==> config.mk <==
export PLATFORM = asap7
export DESIGN_NAME = pc_call_stack
export DESIGN_NICKNAME = d
export VERILOG_FILES = /design/src/rtl/pc_call_stack.sv
export SDC_FILE = /design/constraint.sdc
export NUM_CORES = 1
export LEC_CHECK = 0
export ABC_AREA = 1
export BUFFER_PORTS_ARGS = -buffer_cell BUFx4_ASAP7_75t_R
export CAP_MARGIN = 20
export CORE_MARGIN = 1.2
export CORE_UTILIZATION = 55
export CORNER = TC
export CTS_CLUSTER_SIZE = 10
export DETAILED_ROUTE_END_ITERATION = 12
export PLACE_DENSITY = 0.78
export SLEW_MARGIN = 20
export SYNTH_ARGS = -nofsm -noshare
export SYNTH_HDL_FRONTEND = slang
export SYNTH_SLANG_ARGS = --single-unit
==> constraint.sdc <==
# times in ps, capacitances in fF
create_clock -name clk -period 280 [get_ports clk]
set_input_delay 28 -clock clk [delete_from_list [all_inputs] [get_ports clk]]
set_output_delay 28 -clock clk [all_outputs]
set_load 3 [all_outputs]
==> src/rtl/pc_call_stack.sv <==
// Return-address stack feeding the PC mux FROM_STACK input.
// CALL pushes PC_COUNT+1, RET exposes the top combinationally for a zero-bubble return.
module pc_call_stack #(
    parameter int DEPTH = 8,
    parameter int AW    = 10
) (
    input  logic                       clk,
    input  logic                       rst_n,
    input  logic                       push,
    input  logic                       pop,
    input  logic                       clr_err,
    input  logic [AW-1:0]              pc_count,
    output logic [AW-1:0]              from_stack,
    output logic [$clog2(DEPTH):0]     count,
    output logic                       empty,
    output logic                       full,
    output logic                       overflow,
    output logic                       underflow
);

    localparam int PW = $clog2(DEPTH);
    localparam int CW = PW + 1;

    logic [AW-1:0] mem [DEPTH];
    logic [CW-1:0] sp;

    logic [PW-1:0] top_idx;
    logic [PW-1:0] free_idx;
    logic [PW-1:0] wr_idx;
    logic [AW-1:0] ret_addr;
    logic          do_push;
    logic          do_pop;
    logic          do_replace;
    logic          push_full;
    logic          pop_empty;
    logic          wr_en;

    always_comb begin
        empty      = (sp == '0);
        full       = (sp == CW'(DEPTH));
        count      = sp;
        top_idx    = PW'(sp - CW'(1));
        free_idx   = PW'(sp);
        ret_addr   = pc_count + AW'(1);
        from_stack = empty ? '0 : mem[top_idx];
    end

    // PUSH+POP on an empty stack degenerates to a plain push and raises no flag.
    always_comb begin
        do_push    = push & ~full & (~pop | empty);
        push_full  = push & ~pop & full;
        do_pop     = pop & ~push & ~empty;
        pop_empty  = pop & ~push & empty;
        do_replace = push & pop & ~empty;
        wr_en      = do_push | do_replace;
        wr_idx     = do_replace ? top_idx : free_idx;
    end

    // Storage is deliberately not reset; entries are invisible while the stack is empty.
    always_ff @(posedge clk) begin
        if (wr_en) begin
            mem[wr_idx] <= ret_addr;
        end
    end

    always_ff @(posedge clk or negedge rst_n) begin
        if (!rst_n) begin
            sp        <= '0;
            overflow  <= 1'b0;
            underflow <= 1'b0;
        end else begin
            if (do_push) begin
                sp <= sp + CW'(1);
            end else if (do_pop) begin
                sp <= sp - CW'(1);
            end
            // Clearing takes effect first, so an error in the same cycle still sticks.
            overflow  <= (overflow  & ~clr_err) | push_full;
            underflow <= (underflow & ~clr_err) | pop_empty;
        end
    end

endmodule

==> metrics.md, run 1 <==
| Metric | Value |
|---|---|
| Origin of the critical flop-to-flop path | count[1]$_DFFE_PN0P_ |
| Core Area | 131.0 um2 |
| Clock network power share | 10.9% |
| R2R depth | 9 |
| Worst Tran Pin Value | 124.6 ps |
| Worst-Skew Late Latency | 66 ps |
| Max Freq | 2854 MHz |
| Synth async-reset ratio | 6.977% |
| Final Power | 0.003258 W |
| R2R Path End | mem[7][6]$_DFFE_PP_ |
| Synth Cell Area | 74.05 um2 |
| Synth Register Bits | 86 |
| CTS Sinks | 86 |
| Worst Setup EP | from_stack[7] |
| Status | complete, but fails checks |
| Final period util | 125.1% |
| H-tree depth | 3 |
| Pwr dens | 33900 mW/mm2 |
| Drt first-iter violations | 108 |
| Setup violations, final | 91 |
| Largest delay contributor family on the critical path | buffers and inverters |
| Synth top cells by count | OAI21x1, INVx1, DFFHQNx1 |
| Die area | 196.1 um2 |
| Synth Area per Inst | 0.1283 um2 |
| Pre-CTS WS | -18.16 ps |
| CP Max Fanout | 7 |
| Worst Path Buf+Inv | 4 |
| # Max-Cap Violations | 0 |
| Die height | 14.00 um |
| M2 wire length | 633 um |
| Total global routing overflow | 0 |
| Clock-pin slew on the worst setup and hold paths | 28 ps |
| Final min period | 350.4 ps |
| CP Depth | 9 |
| Initial core utilization | 56.51% |
| Fillers | 562 |
| Power Internal | 0.001848 W |
| M3 wire len | 993 um |
| Final WL | 1.882 mm |
| Register area share after synthesis | 34.57% |
| Gate power share | 66.2% |
| DRC errors left | 0 |
| Compound-Gate Fraction of Synth Area | 39.44% |
| CTS root buf | BUFx4 |
| Worst path slowest cell | DFFASRHQNx1 |
| Gate Count Post-Synth | 577 |
| Yosys top cell by area | DFFHQNx1 |
| Drt wl/cell | 2.364 um |
| Vias in the first global route | 5301 |
| Failing checks | negative setup slack |
| Worst rel slew slack | 61.06% |
| Ys Warns | 1 |
| Leak pwr | 84.43 nW |
| Critical Path Source | count[1]$_DFFE_PN0P_ |
| Proportion of layout cells with a drive suffix above 1 | 33.43% |
| Critical path, cell by cell | BUFx6f > AND2x4 > NOR2x2 > INVx5 > BUFx12f > NOR2x2 > OAI21x1 > AOI21x1 > BUFx6f |
| Largest net degree at the start of global routing | 26 |
| Max incr delay on CP | 71 ps |
| Worst R2R Setup Slack | -50 ps |
| Detailed Place HPWL | 1.130 mm |
| Post-synth top area share | 31.50% |
| Global-route wire length before repair | 2.798 mm |
| Pre-antenna DRT Iters | 4 |
| Area Overhead vs Synth | 29.79% |
| Simple-gate area share of the yosys netlist | 13.11% |
| CTS Buf Count | 9 |
| Predominant post-synthesis flop cell | DFFHQNx1 |
| Setup ws final | -70.38 ps |
| Sw Share | 43.28% |
| Routed vias/inst | 7.309 |
| DIE WIDTH | 14.00 um |
| NetSw | 0.001410 W |
| Port bufs | 32 |
| IO Pins | 33 |
| GPL Wtd Cong | 0.5658 |
| Data arrival, critical path | 322 ps |
| Post-synthesis xor/xnor area fraction | 2.816% |
| M4 Wirelength | 217 um |
| Adder-Cell Fraction of Synth Area | 0% |
| Final std cells w/o fill | 796 |
| HP Class | input port to flop |
| Largest family of logic cells by synthesized area | compound AO/OA/AOI/OAI gates |
| FP Rows | 42 |
| Detail Route Antenna Nets | 0 |
| Setup crit start kind | flop |
| Synth top area cells | DFFHQNx1, OAI21x1, INVx1 |
| Endpoints failing hold | 0 |
| Final Max Slew Viols | 0 |
| CTS tree | done |
| Gr usage total | 11.36% |
| Skew final | 4.258 ps |
| Yosys cell types | 36 |
| Inserted Diodes | 0 |
| RSZ-0062 raised after global routing | yes |
| Seq pwr share | 22.9% |
| CP endpoint kind | output port |
| Crit Path Category | flop to output port |
| VDD IR-drop max | 12.29 mV |
| WP data required | 252 ps |
| Top-count cell post-synth | OAI21x1 |
| Total number of vias | 5818 |
| Max Root-Sink Buffers | 2 |
| Total Nets Final | 722 |
| Cell Count Post-Placement | 715 |
==> power groups by stage <==
stage	clock network [W]	registers (W)	logic (W)
global route	0.000366	0.000753	0.00223
global placement	0	0.000759	0.00167
detailed placement	0	0.000762	0.00169
finish	0.000355	0.000745	0.00216
floorplan	0	0.000750	0.00132
CTS	0.000356	0.000743	0.00203
==> worst register-to-register path: cells and delay by family (launching register included) <==
kind / cells / stage delay, ps
flops: 1 / 71
simple gates: 4 / 125
buf+inv: 3 / 69
compound gates: 2 / 59
==> logic make-up (layout without fill, tap and decap cells) <==
logic type,count (synthesis),count (layout)
other,1,6
buffers and inverters,132,257
DFF,86,86
AOI/OAI and AO/OA,249,249
and+or+nand+nor,96,101
xor gates and xnor gates,13,13
==> worst min path at each step <==
stage,from,to,slack [ps],cells after the start
detailed placement,rst_n,count[2]$_DFFE_PN0P_,29,1
finish,clr_err,underflow$_DFF_PN0_,4,4
CTS,rst_n,count[2]$_DFFE_PN0P_,4,4
global placement,rst_n,count[3]$_DFFE_PN0P_,29,1
global route,clr_err,underflow$_DFF_PN0_,2,4
floorplan,rst_n,count[0]$_DFFE_PN0P_,7,0
==> cell usage in the layout (no fill, tap or decap), types with 6 or more instances in the layout <==
cell type / count
AND2x2: 6
DFFHQNx1: 80
DFFASRHQNx1: 6
AO21x1: 10
NAND2x1: 20
AOI22x1: 6
BUFx4: 30
NAND2x2: 24
AO22x1: 21
INVx2: 7
OA21x2: 9
BUFx6f: 69
NOR2x2: 17
TIEHIx1: 6
NOR2x1: 22
INVx1: 92
OAI21x1: 181
XOR2x2: 10
AOI21x1: 15
BUFx3: 39
==> registers in the layout (all words and copies together) (netlist names) <==
signal,cells
mem,80
underflow,1
count,4
overflow,1
==> layout make-up <==
cell class,count,area (um2),share of cell area [%]
Timing Repair Buffer,139,16.94,17.63
Tap cell,84,2.449,2.549
Clock inverter,2,0.1895,0.1972
Multi-Input combinational cell,363,43.10,44.84
Sequential cell,86,25.60,26.64
Clock buffer,14,2.872,2.988
Tie cell,6,0.2624,0.2731
Inverter,102,4.695,4.885
==> metrics by stage <==
| stage | hold slack (ps) | instance area, um2 | TNS, ps | util, % |
|---|---|---|---|---|
| after floorplan | 6.837 | 74.58 | -196.3 | - |
| after global placement | 28.71 | 82.52 | -1019 | 62.97 |
| after detailed placement | 28.92 | 82.52 | -1218 | 62.97 |
| after CTS | 3.953 | 93.87 | -3557 | 71.63 |
| after global routing | 1.558 | 96.11 | -4783 | 73.34 |
| final | 4.199 | 96.11 | -4119 | 73.34 |
==> routing by layer <==
layer	share of wire, %	vias up	global-route usage, %
M2	34	3182	25.54
M7	0	-	0
M3	53	435	24.34
M4	12	43	2.592
M5	2.0	2	2.433
M6	0	0	0
M1	-	2156	-
==> timing repair <==
action	CTS	global route
endpoints found under the setup margin	93	96
setup buffers	33	14
endpoints found under the hold margin	8	0
pin swaps	58	41
resized for setup	82	26
hold buffers	4	0
cloned	15	2
(Power assumes the default switching activity.)
==> run 2: changes to the inputs <==
--- a/config.mk
+++ b/config.mk
@@ -5,7 +5,6 @@
 export SDC_FILE = /design/constraint.sdc
 export NUM_CORES = 1
 export LEC_CHECK = 0
-export ABC_AREA = 1
 export BUFFER_PORTS_ARGS = -buffer_cell BUFx4_ASAP7_75t_R
 export CAP_MARGIN = 20
 export CORE_MARGIN = 1.2
==> metrics.md, run 2 <==
| Metric | Value |
|---|---|
| Status | complete, but fails checks |
| Failing checks | negative setup slack |
| Top-count cell post-synth | NAND2x1 |
| Final WL | 1.335 mm (-29%) |
| Gate Count Post-Synth | 450 (-22%) |
| Global-route wire length before repair | 1.924 mm (-31%) |
| Setup violations, final | 56 (-38%) |
| Commonest non-fill, non-tap cells in the layout | OA21x2, NAND2x1, DFFHQNx1 |
| Worst rel slew slack | 80.13% (+19 points) |
| Gr usage total | 8.985% (-2.4 points) |
| Reg with most FFs | mem |
| WHS | 10.88 ps (+6.682 ps) |
| Vias in the first global route | 3864 (-27%) |
| Synth Register Bits | 86 (unchanged) |
| CP Max Fanout | 7 (unchanged) |
| HP Class | input port to flop |
| Worst-Skew Late Latency | 68 ps (+2 ps) |
| Post-synth top area share | 38.00% (+6.5 points) |
| R2R depth | 8 (-1) |
| Drt first-iter violations | 87 (-19%) |
| Total Nets Final | 538 (-25%) |
| CTS Buf Count | 9 (unchanged) |
| DIE WIDTH | 12.96 um (-7.4%) |
| Pwr dens | 30390 mW/mm2 (-10%) |
| RSZ-0062 raised after global routing | yes |
| Register area share after synthesis | 41.71% (+7.1 points) |
| Synth top cells by count | NAND2x1, OA21x2, DFFHQNx1 |
| WP data required | 252 ps (about the same) |
| Detailed Place HPWL | 872.9 um (-23%) |
| Critical Path Source | count[1]$_DFFE_PN0P_ |
| CTS Sinks | 86 (unchanged) |
| Port bufs | 32 (unchanged) |
| Predominant post-synthesis flop cell | DFFHQNx1 |
| Routed vias/inst | 7.386 (+1.0%) |
| DRC errors left | 0 (unchanged) |
| Total number of vias | 4461 (-23%) |
| Ys Warns | 1 (unchanged) |
| Yosys top cell by area | DFFHQNx1 |
| Global routing's busiest layer | M2 |
| Final Max Slew Viols | 0 (unchanged) |
| VDD IR-drop max | 12.48 mV (+1.5%) |
| Cell Count Post-Placement | 563 (-21%) |
| Clock-pin slew on the worst setup and hold paths | 44 ps (+15 ps) |
| Initial core utilization | 57.11% (+0.60 points) |
| CTS tree | done |
| Crit Path Category | flop to output port |
| R2R Path End | mem[5][4]$_DFFE_PP_ |
| Core Area | 107.5 um2 (-18%) |
| Worst Setup EP | from_stack[5] |
| Max Root-Sink Buffers | 2 (unchanged) |
| Max Freq | 2847 MHz (-0.25%) |
| Synth async-reset ratio | 6.977% (unchanged) |
| Total global routing overflow | 0 (unchanged) |
| Worst Tran Pin Value | 63.60 ps (-61.01 ps) |
| Skew final | 7.173 ps (+2.915 ps) |
| Setup ws final | -71.27 ps (-0.8944 ps) |
| Pre-antenna DRT Iters | 4 (unchanged) |
| M2 Use GR | 21.25% (-4.3 points) |
| CTS root buf | BUFx2 |
| Proportion of layout cells with a drive suffix above 1 | 52.08% (+19 points) |
| Leak pwr | 67.25 nW (-20%) |
| Endpoints failing hold | 0 (unchanged) |
| Drt wl/cell | 2.210 um (-6.5%) |
| Worst R2R Setup Slack | -26 ps (+24 ps) |
| FP Rows | 38 (-9.5%) |
| Final std cells w/o fill | 604 (-24%) |
| Final period util | 125.5% (+0.32 points) |
| M3 Usage GRT | 18.21% (-6.1 points) |
| Most common cell after layout, fill and taps aside | OA21x2 |
| Die height | 12.96 um (-7.4%) |
| IO Pins | 33 (unchanged) |
| Largest net degree at the start of global routing | 21 (-19%) |
| Final min period | 351.3 ps (+0.8944 ps) |
| Synth top area cells | DFFHQNx1, OA21x2, NAND2x1 |
| Final core occ | 69.02% (-4.3 points) |
| # Max-Cap Violations | 0 (unchanged) |
| Data arrival, critical path | 323 ps (about the same) |
| Area Overhead vs Synth | 20.85% |
| Detail Route Antenna Nets | 0 (unchanged) |
| Max reg flops | 80 (unchanged) |
| Inserted Diodes | 0 (unchanged) |
| GPL Wtd Cong | 0.5582 (-1.3%) |
| Pre-CTS WS | 4.114 ps (+22.28 ps) |
| M4 Use GR | 2.288% (-0.30 points) |
| H-tree depth | 3 (unchanged) |
| Synth Cell Area | 61.38 um2 (-17%) |
| CP endpoint kind | output port |
| Synth Area per Inst | 0.1364 um2 (+6.3%) |
| Setup TNS | -1176 ps (+2942 ps) |
| Setup crit start kind | flop |
| Origin of the critical flop-to-flop path | count[1]$_DFFE_PN0P_ |
| Yosys cell types | 33 (-8.3%) |
| Die area | 168.1 um2 (-14%) |
[run 2: cell count changes after synthesis, sizes merged, moves of 12 or more]
cell	previous run	this run
NAND2	39	97
AND2	7	25
AO22	22	0
OA21	9	84
OAI21	181	6
OA222	0	14
AO21	10	27
INV	102	18
AOI21	15	0
OR3	1	13
NOR2	39	1
[run 2: final cells by class]
| type | instances | area, um2 |
|---|---|---|
| Tap cell | 76 | 2.216 |
| Inverter | 18 | 0.8894 |
| Timing Repair Buffer | 89 | 9.637 |
| Multi-Input combinational cell | 313 | 33.80 |
| Fill cell | 528 | 33.30 |
| Tie cell | 6 | 0.2624 |
| Clock inverter | 3 | 0.2479 |
| Clock buffer | 13 | 1.531 |
| Sequential cell | 86 | 25.60 |
[run 2: worst min-delay path by stage]
| stage | cells after the start | slack (ps) | startpoint | end |
|---|---|---|---|---|
| 2_1_floorplan | 0 | 7 | rst_n | count[0]$_DFFE_PN0P_ |
| 3_3_place_gp | 1 | 29 | rst_n | count[2]$_DFFE_PN0P_ |
| 3_5_place_dp | 1 | 29 | rst_n | count[2]$_DFFE_PN0P_ |
| 4_1_cts | 3 | 3 | pc_count[9] | mem[3][9]$_DFFE_PP_ |
| 5_1_grt | 3 | 7 | push | overflow$_DFF_PN0_ |
| 6_report | 3 | 11 | pc_count[0] | mem[5][0]$_DFFE_PP_ |
[run 2: cells by family after synthesis]
logic type	Yosys count	share of synthesized area, %
AO/OA/AOI/OAI	152	27.84
XOR/XNOR	12	3.159
buffers and inverters	50	5.463
flip-flops	86	41.71
other	1	0.07126
AND/OR/NAND/NOR	149	21.76
[run 2: worst max-delay path: stages, from the launching register on]
cell	delay (ps)
DFFASRHQNx1	80
BUFx6f	31
BUFx6f	21
AND2x2	20
AO21x1	23
OA222x2	33
AOI211x1	20
BUFx4f	25
[run 2: metrics by stage]
| step | total power [W] | cell area, um2 |
|---|---|---|
| 4_1_cts | 0.002194 | 71.75 |
| 3_5_place_dp | 0.001920 | 68.18 |
| 5_1_grt | 0.002320 | 74.18 |
| 6_report | 0.002254 | 74.18 |
| 3_3_place_gp | 0.001910 | 68.18 |
| 2_1_floorplan | 0.001655 | 61.60 |
[run 2: routing by layer]
layer	part of all wire [%]	wire length (um)	vias to the layer above
M7	0	0	-
M5	2.2	29	0
M3	50	670	278
M4	11	144	35
M6	0	0	0
M2	37	490	2457
M1	-	-	1691
[run 2: report_power, final]
| group | internal (W) | total (W) | switching [W] |
|---|---|---|---|
| Clock | 0.000101 | 0.000227 | 0.000127 |
| Combinational | 0.000698 | 0.00123 | 0.000537 |
| Sequential | 0.000661 | 0.000792 | 0.000131 |
[run 2: timing repair]
item,in CTS,in global routing
hold endpoints to repair,8,1
cloned,1,8
setup buffers,2,6
gates resized for setup,29,27
hold buffers,7,1
setup endpoints to repair,12,67
pin swaps,9,8
==> run 3: changes to the inputs <==
--- a/config.mk
+++ b/config.mk
@@ -6,13 +6,13 @@
 export NUM_CORES = 1
 export LEC_CHECK = 0
 export BUFFER_PORTS_ARGS = -buffer_cell BUFx4_ASAP7_75t_R
-export CAP_MARGIN = 20
 export CORE_MARGIN = 1.2
 export CORE_UTILIZATION = 55
 export CORNER = TC
 export CTS_CLUSTER_SIZE = 10
 export DETAILED_ROUTE_END_ITERATION = 12
 export PLACE_DENSITY = 0.78
+export SETUP_SLACK_MARGIN = 20.0
 export SLEW_MARGIN = 20
 export SYNTH_ARGS = -nofsm -noshare
 export SYNTH_HDL_FRONTEND = slang
==> metrics.md, run 3 (synthesized netlist as in run 2, its figures left out) <==
| Metric | Value |
|---|---|
| Max Freq | 2773 MHz (-2.6%) |
| Total global routing overflow | 0 (unchanged) |
| Area Overhead vs Synth | 32.28% |
| CP endpoint kind | output port |
| Die height | 12.96 um (unchanged) |
| IO Pins | 33 (unchanged) |
| Routed vias/inst | 7.409 (+0.31%) |
| Total Nets Final | 568 (+5.6%) |
| R2R depth | 11 (+3) |
| CTS Sinks | 86 (unchanged) |
| CTS Buf Count | 9 (unchanged) |
| Setup TNS | -4185 ps (-3009 ps) |
| Hold path depth | 3 (unchanged) |
| Global routing's busiest layer | M2 |
| Final min period | 360.6 ps (+9.357 ps) |
| CTS tree | done |
| M3 Usage GRT | 20.20% (+2.0 points) |
| DRC errors left | 0 (unchanged) |
| Final WL | 1.487 mm (+11%) |
| CP Max Fanout | 12 (+5) |
| R2R Path End | mem[7][5]$_DFFE_PP_ |
| Largest delay contributor family on the critical path | buffers and inverters |
| Setup violations, final | 93 (+66%) |
| Port bufs | 32 (unchanged) |
| VDD IR-drop max | 13.26 mV (+6.2%) |
| Critical path, cell by cell | BUFx3 > INVx4 > BUFx12f > AO21x1 > OA222x2 > AO221x1 > INVx1 > BUFx6f |
| Most common cell after layout, fill and taps aside | OA21x2 |
| Max incr delay on CP | 81 ps (about the same) |
| Worst R2R Setup Slack | -53 ps (-27 ps) |
| Total number of vias | 4697 (+5.3%) |
| Clock-pin slew on the worst setup and hold paths | 44 ps (about the same) |
| Worst Tran Pin Value | 66.99 ps (+3.399 ps) |
| Skew final | 6.763 ps (-0.4098 ps) |
| Fillers | 445 (-16%) |
| Inserted Diodes | 0 (unchanged) |
| WP data required | 252 ps (about the same) |
| Gr usage total | 10.04% (+1.1 points) |
| GPL Wtd Cong | 0.5601 (+0.34%) |
| Worst rel slew slack | 79.06% (-1.1 points) |
| Max Root-Sink Buffers | 2 (unchanged) |
| Core Area | 107.5 um2 (unchanged) |
| Hold Startpoint | pc_count[9] |
| DIE WIDTH | 12.96 um (unchanged) |
| Pwr dens | 30440 mW/mm2 (+0.17%) |
| Leak pwr | 78.27 nW (+16%) |
| WHS | 5.397 ps (-5.485 ps) |
| Setup ws final | -80.63 ps (-9.357 ps) |
| H-tree depth | 3 (unchanged) |
| M2 Use GR | 24.28% (+3.0 points) |
| Global-route wire length before repair | 2.127 mm (+11%) |
| Failing checks | negative setup slack |
| Status | complete, but fails checks |
| Detail Route Antenna Nets | 0 (unchanged) |
| HP Class | input port to flop |
| Worst path slowest cell | DFFASRHQNx1 |
| Die area | 168.1 um2 (unchanged) |
| Data arrival, critical path | 333 ps (+9 ps) |
| Worst Path Buf+Inv | 5 (+2) |
| Commonest non-fill, non-tap cells in the layout | OA21x2, DFFHQNx1, NAND2x2 |
| # Max-Cap Violations | 0 (unchanged) |
| Drt wl/cell | 2.345 um (+6.1%) |
| Drt first-iter violations | 97 (+11%) |
| Final Max Slew Viols | 0 (unchanged) |
| RSZ-0062 raised after global routing | yes |
| CTS root buf | BUFx2 |
| Reg with most FFs | mem |
| Initial core utilization | 57.11% (unchanged) |
| Largest net degree at the start of global routing | 21 (unchanged) |
| Origin of the critical flop-to-flop path | count[2]$_DFFE_PN0P_ |
| Proportion of layout cells with a drive suffix above 1 | 63.44% (+11 points) |
| Crit Path Category | flop to output port |
| Reg area | 25.60 um2 (unchanged) |
| M4 Use GR | 2.312% (+0.024 points) |
| Final period util | 128.8% (+3.3 points) |
| Pre-antenna DRT Iters | 4 (unchanged) |
| Endpoints failing hold | 0 (unchanged) |
| Worst-Skew Late Latency | 70 ps (about the same) |
| Max reg flops | 80 (unchanged) |
| Setup crit start kind | flop |
| FP Rows | 38 (unchanged) |
| Hold Crit Endpoint | mem[3][9]$_DFFE_PP_ |
| Final std cells w/o fill | 634 (+5.0%) |
| Vias in the first global route | 4141 (+7.2%) |
| Cell Count Post-Placement | 570 (+1.2%) |
| Detailed Place HPWL | 897.9 um (+2.9%) |
| Footprint of the multi-input gates | 36.54 um2 (+8.1%) |
==> run 3: cell count changes in the layout (fill, tap and decap cells not counted), moves of 2 or more <==
cell     change
AND2x2       -2
AND2x4       +2
BUFx12f      +2
BUFx3        +4
BUFx4        -5
BUFx6f      +27
NAND2x1     -46
NAND2x2     +46
OR3x1        -2
OR3x2        +2
==> run 3: worst max path at each step <==
| stage | start | to | slack (ps) | depth (start not counted) |
|---|---|---|---|---|
| after floorplan | count[1]$_DFFE_PN0P_ | mem[3][9]$_DFFE_PP_ | 23 | 7 |
| after global placement | count[1]$_DFFE_PN0P_ | from_stack[1] | 4 | 7 |
| after detailed placement | count[1]$_DFFE_PN0P_ | from_stack[5] | 1 | 7 |
| after CTS | count[1]$_DFFE_PN0P_ | from_stack[5] | -77 | 7 |
| after global routing | count[1]$_DFFE_PN0P_ | from_stack[7] | -89 | 7 |
| final | count[1]$_DFFE_PN0P_ | from_stack[7] | -81 | 8 |
==> run 3: power breakdown <==
part           switching (W)  internal [W]  leakage (nW)
registers           0.000164      0.000661          19.1
clock network       0.000129     0.0000754          1.72
logic               0.000591      0.000850          57.5
==> run 3: layout make-up <==
type,instances,area share (%)
Clock inverter,4,0.3950
Sequential cell,86,31.53
Multi-Input combinational cell,313,45.00
Inverter,18,1.167
Clock buffer,12,1.454
Tie cell,6,0.3232
Tap cell,76,2.729
Timing Repair Buffer,119,17.40
==> run 3: tightest hold or removal path, cell delays in order <==
cell    delay, ps
BUFx4          20
XOR2x1         22
OA21x2         27
==> run 3: what timing repair did <==
action                                  4_1_cts  5_1_grt
endpoints found under the setup margin       83       97
pin swaps                                     6       16
endpoints found under the hold margin         8        0
gates cloned                                 10        6
resized for setup                            55      102
hold buffers                                  7        0
setup buffers                                17        8
==> run 3: layer usage <==
layer / wire [um] / share of wire (%)
M2: 536 / 36
M3: 750 / 50
M4: 178 / 12
M5: 22 / 1.5
M6: 0 / 0
M7: 0 / 0
==> run 3: stage by stage <==
| stage | instance area [um2] | util, % | total power (W) | worst slack [ps] |
|---|---|---|---|---|
| 2_1_floorplan | 61.63 | - | 0.001657 | 22.71 |
| 3_3_place_gp | 68.91 | 64.11 | 0.001927 | 3.718 |
| 3_5_place_dp | 68.91 | 64.11 | 0.001935 | 1.190 |
| 4_1_cts | 75.16 | 69.93 | 0.002278 | -76.50 |
| 5_1_grt | 81.20 | 75.54 | 0.002535 | -89.40 |
| 6_report | 81.20 | 75.54 | 0.002472 | -80.63 |
